==> config.mk <==
export PLATFORM = asap7
export DESIGN_NAME = spi_master_ctrl
export DESIGN_NICKNAME = d
export VERILOG_FILES = /design/src/rtl/spi_master_ctrl.sv
export SDC_FILE = /design/constraint.sdc
export NUM_CORES = 1
export LEC_CHECK = 0
export ABC_AREA = 1
export BUFFER_PORTS_ARGS = -buffer_cell BUFx3_ASAP7_75t_R
export CORE_ASPECT_RATIO = 0.9
export CORE_MARGIN = 0.75
export CORE_UTILIZATION = 30
export CORNER = WC
export CTS_CLUSTER_SIZE = 28
export DETAILED_ROUTE_END_ITERATION = 8
export SYNTH_ARGS = -nofsm -noshare
export SYNTH_HDL_FRONTEND = slang
export SYNTH_SLANG_ARGS = --single-unit
==> constraint.sdc <==
# times in ps, capacitances in fF
create_clock -name clock_i -period 360 [get_ports clock_i]
set_input_delay 0 -clock clock_i [delete_from_list [all_inputs] [get_ports clock_i]]
set_output_delay 0 -clock clock_i [all_outputs]
set_load 0.5 [all_outputs]
==> src/rtl/spi_master_ctrl.sv <==
// SPI transaction sequencer (mode 0): accepts a word, frames it with chip select,
// divides the system clock into SCLK and drives load/enable to the transmit shifter.
module spi_master_ctrl #(
    parameter int WIDTH    = 8,
    parameter int CLK_DIV  = 4,
    parameter int CS_SETUP = 2,
    parameter int CS_HOLD  = 2
) (
    input  logic             clock_i,
    input  logic             reset_i,
    input  logic             start_i,
    input  logic             abort_i,
    input  logic [WIDTH-1:0] data_i,
    output logic             ready_o,
    output logic             busy_o,
    output logic             done_o,
    output logic             aborted_o,
    output logic             CS_n_o,
    output logic             SCLK_o,
    output logic             tx_load_o,
    output logic             tx_en_o,
    output logic [WIDTH-1:0] tx_data_o
);

    localparam int PW   = $clog2(CLK_DIV + 1);
    localparam int EW   = $clog2(WIDTH + 1);
    localparam int CMAX = (CS_SETUP > CS_HOLD) ? CS_SETUP : CS_HOLD;
    localparam int CW   = $clog2(CMAX + 1);

    typedef enum logic [2:0] {
        IDLE  = 3'd0,
        LOAD  = 3'd1,
        SETUP = 3'd2,
        XFER  = 3'd3,
        HOLD  = 3'd4
    } state_t;

    state_t        state, state_nxt;
    logic [PW-1:0] phase, phase_nxt;
    logic [EW-1:0] edge_cnt, edge_nxt;
    logic [CW-1:0] cyc, cyc_nxt;
    logic          abort_flag, abort_flag_nxt;
    logic          sclk_nxt;
    logic          ready_nxt, done_nxt, aborted_nxt, cs_n_nxt, load_nxt, en_nxt;
    logic          accept;

    assign accept = (state == IDLE) && start_i;

    // State, counters, abort latch and captured word
    always_ff @(posedge clock_i or posedge reset_i) begin
        if (reset_i) begin
            state      <= IDLE;
            phase      <= '0;
            edge_cnt   <= '0;
            cyc        <= '0;
            abort_flag <= 1'b0;
            tx_data_o  <= '0;
        end else begin
            state      <= state_nxt;
            phase      <= phase_nxt;
            edge_cnt   <= edge_nxt;
            cyc        <= cyc_nxt;
            abort_flag <= abort_flag_nxt;
            if (accept) begin
                tx_data_o <= data_i;
            end else begin
                tx_data_o <= tx_data_o;
            end
        end
    end

    // Next-state, counter and SCLK sequencing; abort overrides the normal exit
    always_comb begin
        state_nxt      = state;
        phase_nxt      = phase;
        edge_nxt       = edge_cnt;
        cyc_nxt        = cyc;
        abort_flag_nxt = abort_flag;
        sclk_nxt       = 1'b0;
        case (state)
            IDLE: begin
                phase_nxt = '0;
                edge_nxt  = '0;
                cyc_nxt   = '0;
                if (start_i) begin
                    state_nxt      = LOAD;
                    abort_flag_nxt = 1'b0;
                end else begin
                    state_nxt = IDLE;
                end
            end
            LOAD: begin
                cyc_nxt = '0;
                if (abort_i) begin
                    state_nxt      = HOLD;
                    abort_flag_nxt = 1'b1;
                end else begin
                    state_nxt = SETUP;
                end
            end
            SETUP: begin
                if (abort_i) begin
                    state_nxt      = HOLD;
                    abort_flag_nxt = 1'b1;
                    cyc_nxt        = '0;
                end else if (cyc == CW'(CS_SETUP - 1)) begin
                    state_nxt = XFER;
                    cyc_nxt   = '0;
                    phase_nxt = '0;
                    edge_nxt  = '0;
                end else begin
                    cyc_nxt = cyc + CW'(1);
                end
            end
            XFER: begin
                sclk_nxt = SCLK_o;
                if (abort_i) begin
                    state_nxt      = HOLD;
                    abort_flag_nxt = 1'b1;
                    phase_nxt      = '0;
                    edge_nxt       = '0;
                    cyc_nxt        = '0;
                    sclk_nxt       = 1'b0;
                end else if (phase == PW'(CLK_DIV - 1)) begin
                    phase_nxt = '0;
                    sclk_nxt  = ~SCLK_o;
                    // A wrap while SCLK is high is a falling toggle
                    if (SCLK_o && (edge_cnt == EW'(WIDTH - 1))) begin
                        state_nxt = HOLD;
                        edge_nxt  = '0;
                        cyc_nxt   = '0;
                    end else if (SCLK_o) begin
                        edge_nxt = edge_cnt + EW'(1);
                    end else begin
                        edge_nxt = edge_cnt;
                    end
                end else begin
                    phase_nxt = phase + PW'(1);
                end
            end
            HOLD: begin
                if (cyc == CW'(CS_HOLD - 1)) begin
                    state_nxt = IDLE;
                    cyc_nxt   = '0;
                end else begin
                    cyc_nxt = cyc + CW'(1);
                end
            end
            default: begin
                state_nxt = IDLE;
                phase_nxt = '0;
                edge_nxt  = '0;
                cyc_nxt   = '0;
            end
        endcase
    end

    // Output decode from the upcoming state so every output leaves a flop
    always_comb begin
        ready_nxt   = 1'b0;
        cs_n_nxt    = 1'b1;
        load_nxt    = 1'b0;
        en_nxt      = 1'b0;
        case (state_nxt)
            IDLE: begin
                ready_nxt = 1'b1;
            end
            LOAD: begin
                load_nxt = 1'b1;
            end
            SETUP, XFER, HOLD: begin
                cs_n_nxt = 1'b0;
                en_nxt   = 1'b1;
            end
            default: begin
                ready_nxt = 1'b1;
            end
        endcase
        if ((state == HOLD) && (state_nxt == IDLE)) begin
            done_nxt = 1'b1;
        end else begin
            done_nxt = 1'b0;
        end
        aborted_nxt = done_nxt & abort_flag;
    end

    // Output registers
    always_ff @(posedge clock_i or posedge reset_i) begin
        if (reset_i) begin
            ready_o   <= 1'b1;
            busy_o    <= 1'b0;
            done_o    <= 1'b0;
            aborted_o <= 1'b0;
            CS_n_o    <= 1'b1;
            SCLK_o    <= 1'b0;
            tx_load_o <= 1'b0;
            tx_en_o   <= 1'b0;
        end else begin
            ready_o   <= ready_nxt;
            busy_o    <= ~ready_nxt;
            done_o    <= done_nxt;
            aborted_o <= aborted_nxt;
            CS_n_o    <= cs_n_nxt;
            SCLK_o    <= sclk_nxt;
            tx_load_o <= load_nxt;
            tx_en_o   <= en_nxt;
        end
    end

endmodule

Yosys cells after proc, flatten, opt, wreduce, memory -nomap -nowiden
Index checks and enable logic that the tools add are counted.

word-level totals
  register bits after elaboration = 29
  input port bits = 12
  output and inout bits = 16
  word-level logic and storage cells = 90

cells by class
  add/sub/neg operators = 3
  equal/unequal tests = 18
  mux-type cells = 38
  bitwise logic cells = 3
  reductions and logical operators = 14

operator list
  cell                 number
  $mux 3               11
  $mux 4               6
  $eq 3x2->1 const B   5
  $pmux 3 s5           1
  $pmux 4 s3           1
  $mux 1               11
  $mux 2               5
  $pmux 3 s3           1
  $eq 3x1->1 const B   2
  $eq 3x3->1 const B   2
  $logic_not 3->1      2
  $ne 2x2->1 const B   3
  $ne 3x3->1 const B   2
  $pmux 2 s3           1
  $reduce_and 3->1     2
  $reduce_or 3->1      2
  $reduce_and 5->1     1
  $add 4x1->4 const B  1
  $eq 4x3->1 const B   1
  $ne 4x4->1 const B   1
  $reduce_or 4->1      1
  $add 3x1->3 const B  1
  $logic_and 1x1->1    3
  $add 2x1->2 const B  1
  other kinds (8)      9

Logic depth before layout (Yosys ltp)
Gate-level depths: netlist of run 1.

  word-level depth = 10
  mapped depth = 9
  gate-level depth less buffers = 8

Worst setup path before layout of run 1
OpenSTA, ideal clock, no wires.

  kind = reg-to-reg
  start point = register state[1]
  end point = register CS_n_o
  setup time = 39.5 ps
  data arrival time = 322.9 ps
  required time = 320.5 ps
  setup slack = -2.5 ps
  cell stages (with the launch flop) = 8
  clock period less this slack = 362.5 ps
  path through = DFFASRHQNx1 NAND2x2 INVx2 NAND2x2 OAI21x1 AOI21x1 INVx2 NOR2x2

on the way
  elaborated cells on any way between the ends = 17
  those cells by class = 7 x eq/ne; 8 x mux; 2 x reduce/logical

RTL lines
  element                                          line  RTL
  start: declaration                               38    state_t state, state_nxt;
  start signal: assignment                         59    state <= state_nxt;
  $eq 3x3->1, or another cell as far along         80    case (state)
  $pmux 3 s5 (*)                                   80
  net state_nxt[2]                                 38
  $eq 3x2->1 / $eq 3x3->1 (equally long branches)  164   case (state_nxt)
  $reduce_or 3->1 (*)                              --
  $mux 1 (*)                                       164
  net cs_n_nxt                                     44    logic ready_nxt, done_nxt, aborted_nxt, cs_n_nxt, load_nxt, en_nxt;
  end signal: assignment                           203   CS_n_o <= cs_n_nxt;
  end: declaration                                 18    output logic CS_n_o,

Mark *: on every way through the listed nets, which the timed path passes. The rest lies on a longest branch.
A chain may end at the register's enable or synchronous reset.

Worst setup path after layout of run 1
  start point = register state[0]
  end point = register ready_o

on the way
  elaborated cells on any way between the ends = 18
  those cells by class = 8 x eq/ne; 8 x mux; 2 x reduce/logical

RTL lines
  element                                   line  RTL
  $eq 3x3->1, or another cell as far along  80
  $pmux 3 s5 (*)                            80
  net state_nxt[1]                          38
  $eq 3x2->1, or another cell as far along  164
  $reduce_or 4->1 (no line) (*)             --
  $mux 1 (*)                                164
  net ready_nxt                             44
  end signal: assignment                    199   ready_o <= ready_nxt;
  end: declaration                          14    output logic ready_o,

Marked as above.

==> reports/results.md, run 1 <==
| Parameter | Value | Unit |
|---|---|---|
| Share of final-layout standard cells stronger than drive strength 1 | 41.7 | % |
| Count of cells along the worst register-to-register path | 7 | - |
| Maximum buffer depth of the clock tree | 2 | - |
| Final design utilization | 44.0 | % |
| Type of element capturing the critical path | register | - |
| Clock slew at reported path FFs | 44 | ps |
| First-pass GRT wire length | 653 | um |
| Netlist Area Pre-Place | 22.8 | um2 |
| Top library cells by usage in the layout, fill and taps aside | BUFx2, BUFx3, DFFASRHQNx1, TIEHIx1, INVx1 | - |
| Peak supply drop | 2.91 | mV |
| Number of max-slew violations in the final report | 0 | - |
| Synth Register Bits | 29 | - |
| Synth cell types | 28 | - |
| Worst path cell trace | BUFx6f > NOR3x2 > AND2x6 > INVx5 > OAI21x1 > BUFx3 > NOR3x1 | - |
| Post-route antenna net violation count | 0 | - |
| YS warnings | 1 | - |
| GRT Total Usage | 4.95 | % |
| Worst endpoint data arrival time | 401 | ps |
| Post-synthesis average cell area | 0.146 | um2 |
| Die width | 10.7 | um |
| Reg-to-Reg End | ready_o$_DFF_PP1_ | - |
| Routing usage on M2 | 10.5 | % |
| Normalized max-slew margin | 52.7 | % |
| Top cells by area, synth | DFFASRHQNx1, NOR2x1, OAI21x1 | - |
| Slowest stage cell on the critical path | DFFASRHQNx1 | - |
| WP data required | 405 | ps |
| Source-to-sink clock delay at the later pin of the worst-skew pair | 74 | ps |
| Flop-to-flop setup slack | 4 | ps |
| Dominant synthesized flop cell | DFFASRHQNx1 | - |
| NumNets Final | 275 | - |
| Maximum number of pins on one net before global-route repair | 23 | - |
| Max-cap viol count | 0 | - |
| Final instance area | 32.7 | um2 |
| First DRT Iteration DRCs | 14 | - |
| Full die area | 105 | um2 |
| Async set-reset flop share out of synthesis | 100 | % |
| M4 track utilization from global routing | 2.29 | % |
| Final hold violations | 0 | - |
| Core region area | 74.4 | um2 |
| Clock sinks | 29 | - |
| Buffers on Ports | 27 | - |
| Number of optimization iterations in the first detailed-route pass | 2 | - |
| Detailed-route DRC error count | 0 | - |
| Num CTS Buffers | 5 | - |
| Total routed wirelength | 402 | um |
| Critical Setup Path Class | reg -> reg | - |
| Leakage power summed over all cells | 348 | nW |
| Kind of start point of the critical path | register | - |
| Standard cell area after detailed placement | 29.1 | um2 |
| Outcome | finished clean | - |
| Vias in the first global route | 1529 | - |
| Total power | 0.000372 | W |
| Total setup violations reported at the end of the flow | 0 | - |
| Post-route clock period utilization | 98.8 | % |
| Post-DR vias/cell | 4.90 | - |
| Die Y | 9.78 | um |
| Wire length per cell | 1.24 | um |
| RD Place Congestion | 0.546 | - |
| Slew at the pin closest to its max-slew limit | 151 | ps |
| Delay contributed by the slowest stage of the critical path | 121 | ps |
| Critical Path Fanout Max | 4 | - |
| Post-synthesis sequential area ratio | 48.1 | % |
| Fin Hold WS | 2.51 | ps |
| Number of core rows | 30 | - |
| Grt peak-use layer | M2 | - |
| Diodes inserted | 0 | - |
| M3 GRT Util | 9.88 | % |
| Time the final worst path needs with I/O delays and setup | 356 | ps |
| Number of placed cells counting well taps | 283 | - |
| Fin Clk Skew | 6.29 | ps |
| Most common cell after layout, fill and taps aside | BUFx2 | - |
| Worst Hold Class | in -> async | - |
| CTS Root Cell | BUFx2 | - |
| Library cell occupying the most area in the post-synthesis netlist | DFFASRHQNx1 | - |
| Level count of the clock H-tree | 2 | - |
| RR Startpoint | state[0]$_DFF_PP0_ | - |
| PD cells | 11400 | mW/mm2 |
| Post-synthesis instance total | 156 | - |
| HPWL after detailed placement | 293 | um |
| DR vias | 1589 | - |
| Final cell count without fillers | 324 | - |
| Filler cells | 393 | - |
| Initial cell density of the core | 30.7 | % |
| I/O pin total | 28 | - |
| GR Overflow Total | 0 | - |
| Synth top area share | 48.1 | % |
| Setup repair after global routing missed its margin | yes | - |
| F_max | 2.81 | GHz |
| CTS tree | built | - |
| Layout Area Growth over Synthesis | 43.2 | % |
[registers in the layout, summed over array words and instances (netlist names)]
signal / flops
tx_data_o: 8
edge_cnt: 4
phase: 3
state: 3
cyc: 2
CS_n_o: 1
SCLK_o: 1
abort_flag: 1
aborted_o: 1
busy_o: 1
done_o: 1
ready_o: 1
tx_en_o: 1
tx_load_o: 1
[cells by family after synthesis]
family	count (synthesis)	synth area share, %
simple gates	53	25.2
compound gates	29	13.5
buf+inv	41	10.8
flops	29	48.1
other cells	1	0.192
xor+xnor	3	2.11
[metrics by stage]
| stage | TNS [ps] | setup WS (ps) |
|---|---|---|
| floorplan | -2.46 | -2.46 |
| global placement | 0 | 4.07 |
| detailed placement | -1.03 | -1.03 |
| CTS | -2.11 | -2.11 |
| global route | -18.9 | -6.59 |
| finish | 0 | 4.18 |
[critical path: cells and delay by family, from the launching register on]
| family | cells | cell delay, ps |
|---|---|---|
| flops | 1 | 121 |
| buf+inv | 3 | 96 |
| simple gates | 3 | 85 |
| compound gates | 1 | 24 |
[cell usage after synthesis, types with 2 or more instances]
cell / n
INVx1: 31
NAND2x1: 13
INVx2: 2
NOR3x1: 3
OA21x2: 2
NOR2x1: 19
NAND3x1: 6
DFFASRHQNx1: 29
AND3x1: 4
AOI21x1: 4
BUFx3: 2
OAI21x1: 12
AND2x2: 2
AO21x1: 10
NAND2x2: 2
XOR2x2: 3
[metal layers]
metal  wire (um)  up-vias  share of wire [%]
M1             -      654                  -
M2           161      860                 40
M3           202       56                 50
M4            28       19                7.0
M5            10        0                2.5
M6             0        0                  0
M7             0        -                  0
[timing repair]
action                     in CTS  in global routing
setup endpoints to repair       5                 17
gates cloned                    0                  1
setup buffers                   1                  2
hold buffers                   29                  0
gates resized for setup         2                  9
hold endpoints to repair       34                  0
pin swaps                       3                  4
[final cells by class]
cell class	instances	area [um2]	share of cell area [%]
Sequential cell	29	11.0	33.6
Multi-Input combinational cell	85	9.65	29.5
Timing Repair Buffer	77	6.49	19.8
Inverter	36	1.85	5.66
Tap cell	60	1.75	5.35
Tie cell	29	1.27	3.88
Clock buffer	7	0.612	1.87
Clock inverter	1	0.0729	0.223
[worst max path at each step]
stage	slack (ps)	depth (start not counted)	startpoint	end
floorplan	-2	7	state[1]$_DFF_PP0_	CS_n_o$_DFF_PP1_
global placement	4	6	state[0]$_DFF_PP0_	state[0]$_DFF_PP0_
detailed placement	-1	7	state[0]$_DFF_PP0_	tx_en_o$_DFF_PP0_
CTS	-2	7	state[0]$_DFF_PP0_	tx_en_o$_DFF_PP0_
global route	-7	7	state[0]$_DFF_PP0_	ready_o$_DFF_PP1_
finish	4	7	state[0]$_DFF_PP0_	ready_o$_DFF_PP1_
[report_power, final]
| group | leakage [nW] | switching [W] | total (W) | internal, W |
|---|---|---|---|---|
| Clock | 10.0 | 0.0000260 | 0.0000473 | 0.0000213 |
| Sequential | 61.6 | 0.0000167 | 0.000118 | 0.000102 |
| Combinational | 276 | 0.000107 | 0.000207 | 0.0000995 |
| Total | 348 | 0.000149 | 0.000372 | 0.000223 |
Note: power is estimated with default switching activity, not from simulation.
==> run 2, diff against run 1 <==
Settings changed: CTS_CLUSTER_SIZE 28 to 20, RECOVER_POWER from default to 100.
==> run 2 against run 1 <==
- critical path depth down 1
- power shrank 2.1%
- register-to-register slack is essentially flat
- global-route usage stayed put
- fmax hardly changed
- final area fell by 0.85%
- hold slack improved by 4.5 ps
- via count shrank 0.13%
- worst setup slack better by 0.26 ps
- largest cell class unchanged
==> reports/results.md, run 2 (synthesis gave the netlist of run 1 again) <==
| Parameter | Value | Unit |
|---|---|---|
| Number of flip-flops under the largest register name | 8 | - |
| Instance count along the most critical hold path | 5 | - |
| Die Y | 9.78 | um |
| Delay contributed by the slowest stage of the critical path | 105 | ps |
| Most flops, register | tx_data_o | - |
| First-pass GRT wire length | 653 | um |
| Vias in the first global route | 1529 | - |
| I/O pin total | 28 | - |
| GR Overflow Total | 0 | - |
| Post-route antenna net violation count | 0 | - |
| Die width | 10.7 | um |
| Initial cell density of the core | 30.7 | % |
| Detailed-route DRC error count | 0 | - |
| Worst path cell trace | BUFx6f > NAND2x2 > INVx2 > AND3x2 > BUFx2 > AO21x1 | - |
| Maximum buffer depth of the clock tree | 2 | - |
| Buffers on Ports | 27 | - |
| Most common cell after layout, fill and taps aside | BUFx2 | - |
| Clock slew at reported path FFs | 45 | ps |
| RR Startpoint | state[1]$_DFF_PP0_ | - |
| Normalized max-slew margin | 8.20 | % |
| Num CTS Buffers | 5 | - |
| Final hold violations | 0 | - |
| Pre-CTS setup slack | -1.03 | ps |
| Kind of start point of the critical path | register | - |
| Total power | 0.000364 | W |
| RD Place Congestion | 0.546 | - |
| Core region area | 74.4 | um2 |
| Standard cell area after detailed placement | 29.1 | um2 |
| HPWL after detailed placement | 293 | um |
| Source-to-sink clock delay at the later pin of the worst-skew pair | 74 | ps |
| Post-route clock period utilization | 98.8 | % |
| Time the final worst path needs with I/O delays and setup | 356 | ps |
| Final instance area | 32.4 | um2 |
| Diodes inserted | 0 | - |
| Total routed wirelength | 401 | um |
| M4 routed WL | 28 | um |
| Share of final-layout standard cells stronger than drive strength 1 | 41.3 | % |
| Total setup violations reported at the end of the flow | 0 | - |
| Largest registers ranked by flip-flop count | tx_data_o x8, edge_cnt x4 | - |
| First DRT Iteration DRCs | 19 | - |
| Type of element capturing the critical path | register | - |
| Slew at the pin closest to its max-slew limit | 294 | ps |
| Max-cap viol count | 0 | - |
| GRT Total Usage | 4.95 | % |
| WP data required | 408 | ps |
| Flop-to-flop setup slack | 4 | ps |
| M3 wire length | 199 | um |
| Uppermost routed layer | M5 | - |
| Clock sinks | 29 | - |
| Wire length per cell | 1.24 | um |
| Outcome | finished clean | - |
| Full die area | 105 | um2 |
| DR vias | 1587 | - |
| Layout Area Growth over Synthesis | 42.0 | % |
| Critical Setup Path Class | reg -> reg | - |
| Number of max-slew violations in the final report | 0 | - |
| Setup repair after global routing missed its margin | yes | - |
| Hold Path End | state[0]$_DFF_PP0_ | - |
| Post-route worst setup slack | 4.44 | ps |
| Final design utilization | 43.6 | % |
| Peak supply drop | 2.41 | mV |
| PD cells | 11200 | mW/mm2 |
| Slowest stage cell on the critical path | DFFASRHQNx1 | - |
| Worst Hold Class | in -> reg | - |
| Worst endpoint data arrival time | 403 | ps |
| F_max | 2.81 | GHz |
| Level count of the clock H-tree | 2 | - |
| Maximum number of pins on one net before global-route repair | 23 | - |
| Count of cells along the worst register-to-register path | 6 | - |
| CTS Root Cell | BUFx2 | - |
| Wire length on M2 | 161 | um |
| Top library cells by usage in the layout, fill and taps aside | BUFx2, DFFASRHQNx1, TIEHIx1, INVx1, NOR2x1 | - |
| Number of optimization iterations in the first detailed-route pass | 2 | - |
| Filler cells | 403 | - |
| Fin Clk Skew | 6.51 | ps |
| Worst Hold Launch | abort_i | - |
| TNS Setup | 0 | ps |
| Reg-to-Reg End | tx_data_o[1]$_DFFE_PP0P_ | - |
| NumNets Final | 275 | - |
| Critical Path Fanout Max | 9 | - |
| Leakage power summed over all cells | 336 | nW |
| CTS tree | built | - |
| Post-DR vias/cell | 4.90 | - |
| Number of core rows | 30 | - |
-- run 2: worst max path at each step --
stage                       start                        to  slack [ps]  cells past startpoint
6_report       state[1]$_DFF_PP0_  tx_data_o[1]$_DFFE_PP0P_           4                      6
5_1_grt        state[0]$_DFF_PP0_         ready_o$_DFF_PP1_          -7                      7
4_1_cts        state[0]$_DFF_PP0_         tx_en_o$_DFF_PP0_          -2                      7
3_5_place_dp   state[0]$_DFF_PP0_         tx_en_o$_DFF_PP0_          -1                      7
3_3_place_gp   state[0]$_DFF_PP0_        state[0]$_DFF_PP0_           4                      6
2_1_floorplan  state[1]$_DFF_PP0_          CS_n_o$_DFF_PP1_          -2                      7
-- run 2: area by class of cell --
class / count / area, um2 / area share, %
flip-flops and latches: 29 / 11.0 / 33.9
multi-input cells: 85 / 9.65 / 29.8
repair buffers: 77 / 6.23 / 19.2
inverters: 36 / 1.84 / 5.67
well taps: 60 / 1.75 / 5.40
tie cells: 29 / 1.27 / 3.91
clock buffers: 7 / 0.612 / 1.89
clock inverters: 1 / 0.0729 / 0.225
-- run 2: report_power, final --
group	leakage, nW	switching, W	internal (W)	total (W)
Clock	10.0	0.0000257	0.0000213	0.0000471
Combinational	264	0.000106	0.0000925	0.000199
Sequential	61.6	0.0000167	0.000102	0.000118
-- run 2: critical path: cells and delay by family (launching register included) --
kind | cells | cell delay, ps
flops | 1 | 105
compound gates | 1 | 38
buf+inv | 3 | 112
simple gates | 2 | 72
-- run 2: what timing repair did --
action	CTS	global route
resized for setup	2	9
setup endpoints to repair	5	17
hold buffers	29	0
endpoints found under the hold margin	34	0
pin swaps	3	4
setup buffers	1	2
cloned	0	1
-- run 2: metal layers --
layer / global-route usage [%] / vias up
M7: 0 / -
M5: 1.56 / 0
M6: 0 / 0
M1: - / 654
M2: 10.5 / 856
M3: 9.88 / 58
M4: 2.29 / 19
-- run 2: metrics by stage --
| step | hold slack [ps] | std cells |
|---|---|---|
| 2_1_floorplan | 10.6 | 184 |
| 3_3_place_gp | 34.1 | 283 |
| 3_5_place_dp | 34.5 | 283 |
| 4_1_cts | 2.48 | 321 |
| 5_1_grt | 4.22 | 324 |
| 6_report | 7.04 | 324 |
==> run 3, diff against run 2 <==
Settings changed: CORE_ASPECT_RATIO 0.9 to 1.2.
==> run 3 against run 2 <==
- final cell count up 6.2%
- fmax decreased by 0.80%
- first-iteration DRC count shrank 5.3%
- sequential cell count did not move
- hold slack better by 2.7 ps
- via count rose by 2.8%
- worst setup slack got worse by 2.9 ps
- critical path type unchanged
==> reports/results.md, run 3 (synthesis gave the netlist of run 1 again) <==
| Parameter | Value | Unit |
|---|---|---|
| Max-cap viol count | 0 | - |
| Initial cell density of the core | 30.4 | % |
| F_max | 2.79 | GHz |
| Time the final worst path needs with I/O delays and setup | 358 | ps |
| Reg-to-Reg End | tx_data_o[2]$_DFFE_PP0P_ | - |
| Slew at the pin closest to its max-slew limit | 313 | ps |
| Diodes inserted | 0 | - |
| I/O pin total | 28 | - |
| Normalized max-slew margin | 2.09 | % |
| Full die area | 105 | um2 |
| HPWL after detailed placement | 290 | um |
| Critical Path Fanout Max | 9 | - |
| Critical Path Start | state[1]$_DFF_PP0_ | - |
| Detailed-route DRC error count | 0 | - |
| Instance count along the most critical hold path | 5 | - |
| Standard cell area after detailed placement | 30.0 | um2 |
| TNS Setup | 0 | ps |
| WP data required | 407 | ps |
| Number of max-slew violations in the final report | 0 | - |
| Post-route clock period utilization | 99.6 | % |
| Most flops, register | tx_data_o | - |
| GR Overflow Total | 0 | - |
| Maximum number of pins on one net before global-route repair | 24 | - |
| GRT Total Usage | 5.14 | % |
| Worst path cell trace | BUFx3 > NAND2x2 > INVx2 > AND3x2 > BUFx2 > AO21x1 | - |
| Register Area | 11.0 | um2 |
| Hold Path End | abort_flag$_DFFE_PP0P_ | - |
| Worst Hold Launch | abort_i | - |
| Peak supply drop | 3.42 | mV |
| Total routed wirelength | 414 | um |
| Level count of the clock H-tree | 2 | - |
| Fin Clk Skew | 7.17 | ps |
| Number of flip-flops under the largest register name | 8 | - |
| Source-to-sink clock delay at the later pin of the worst-skew pair | 74 | ps |
| Outcome | finished clean | - |
| Kind of start point of the critical path | register | - |
| Number of buffers and inverters on the critical path | 3 | - |
| Number of optimization iterations in the first detailed-route pass | 3 | - |
| Count of cells along the worst register-to-register path | 6 | - |
| Final design utilization | 44.3 | % |
| Clock slew at reported path FFs | 44 | ps |
| CTS tree | built | - |
| NumNets Final | 285 | - |
| Number of placed cells counting well taps | 301 | - |
| Cell family contributing the most delay on the critical path | buffers and inverters | - |
| Final instance area | 33.2 | um2 |
| Total setup violations reported at the end of the flow | 0 | - |
| Worst endpoint data arrival time | 405 | ps |
| Area used by multi-input combinational logic | 9.39 | um2 |
| Pre-CTS setup slack | -4.35 | ps |
| DR vias | 1632 | - |
| First DRT Iteration DRCs | 18 | - |
| Most common cell after layout, fill and taps aside | BUFx2 | - |
| RD Place Congestion | 0.492 | - |
| Num CTS Buffers | 5 | - |
| Delay contributed by the slowest stage of the critical path | 106 | ps |
| Type of element capturing the critical path | register | - |
| CTS Root Cell | BUFx2 | - |
| Maximum buffer depth of the clock tree | 2 | - |
| Slowest stage cell on the critical path | DFFASRHQNx1 | - |
| Wire length per cell | 1.20 | um |
| First-pass GRT wire length | 684 | um |
| Filler cells | 400 | - |
| Die width | 9.46 | um |
| Top library cells by usage in the layout, fill and taps aside | BUFx2, INVx1, DFFASRHQNx1, TIEHIx1, NOR2x1 | - |
| Final cell count without fillers | 344 | - |
| Final hold violations | 0 | - |
| Critical Setup Path Class | reg -> reg | - |
| Post-route antenna net violation count | 0 | - |
| Die Y | 11.1 | um |
| Post-route worst setup slack | 1.58 | ps |
| Largest registers ranked by flip-flop count | tx_data_o x8, edge_cnt x4 | - |
| PD cells | 11300 | mW/mm2 |
| Layout Area Growth over Synthesis | 45.5 | % |
| Worst Hold Class | in -> reg | - |
| Flop-to-flop setup slack | 2 | ps |
| Setup repair after global routing missed its margin | yes | - |
| Share of final-layout standard cells stronger than drive strength 1 | 42.3 | % |
| Leakage power summed over all cells | 347 | nW |
| Vias in the first global route | 1536 | - |
| Clock sinks | 29 | - |
| RR Startpoint | state[1]$_DFF_PP0_ | - |
| Number of core rows | 35 | - |
| Buffers on Ports | 27 | - |
| Post-DR vias/cell | 4.74 | - |
| Core region area | 75.0 | um2 |
-- run 3: cell count changes in the layout (fill, tap and decap cells not counted), sizes merged --
cell,delta
BUF,+11
INV,-1
-- run 3: per-stage QoR --
stage                     hold slack [ps]  power, W
after floorplan                      10.6  0.000256
after global placement               34.6  0.000309
after detailed placement             34.6  0.000310
after CTS                           0.594  0.000373
after global routing                 8.68  0.000393
final                                9.74  0.000375
-- run 3: cell type report --
class | instances | share of cell area (%)
Tap cell | 70 | 6.14
Inverter | 36 | 5.44
Multi-Input combinational cell | 85 | 28.3
Tie cell | 29 | 3.82
Timing Repair Buffer | 87 | 20.7
Clock buffer | 8 | 2.54
Sequential cell | 29 | 33.1
-- run 3: layer usage --
metal / wire, um / GRT usage, % / vias up
M1: - / - / 674
M3: 211 / 10.5 / 66
M5: 12 / 1.70 / 0
M7: 0 / 0 / -
M2: 158 / 10.9 / 876
M4: 31 / 2.06 / 16
M6: 0 / 0 / 0
-- run 3: power breakdown --
| part | total (W) | internal, W | switching (W) |
|---|---|---|---|
| Clock | 0.0000565 | 0.0000313 | 0.0000252 |
| Combinational | 0.000202 | 0.0000946 | 0.000107 |
| Sequential | 0.000117 | 0.000102 | 0.0000147 |
-- run 3: repair_timing --
| item | CTS | global route |
|---|---|---|
| endpoints found under the hold margin | 34 | 2 |
| hold buffers | 26 | 2 |
| setup endpoints to repair | 7 | 17 |
| gates resized for setup | 0 | 6 |
| cloned | 0 | 2 |
| pin swaps | 0 | 4 |
| setup buffers | 2 | 3 |
-- run 3: worst min-delay path: stages --
cell	delay, ps
BUFx2	23
BUFx3	28
NAND3x1	21
BUFx2	30
OAI21x1	10
-- run 3: worst max-delay path by stage --
| stage | to | depth (start not counted) |
|---|---|---|
| CTS | CS_n_o$_DFF_PP1_ | 8 |
| global route | CS_n_o$_DFF_PP1_ | 8 |
| floorplan | CS_n_o$_DFF_PP1_ | 7 |
| finish | tx_data_o[2]$_DFFE_PP0P_ | 6 |
| global placement | tx_en_o$_DFF_PP0_ | 7 |
| detailed placement | busy_o$_DFF_PP0_ | 6 |
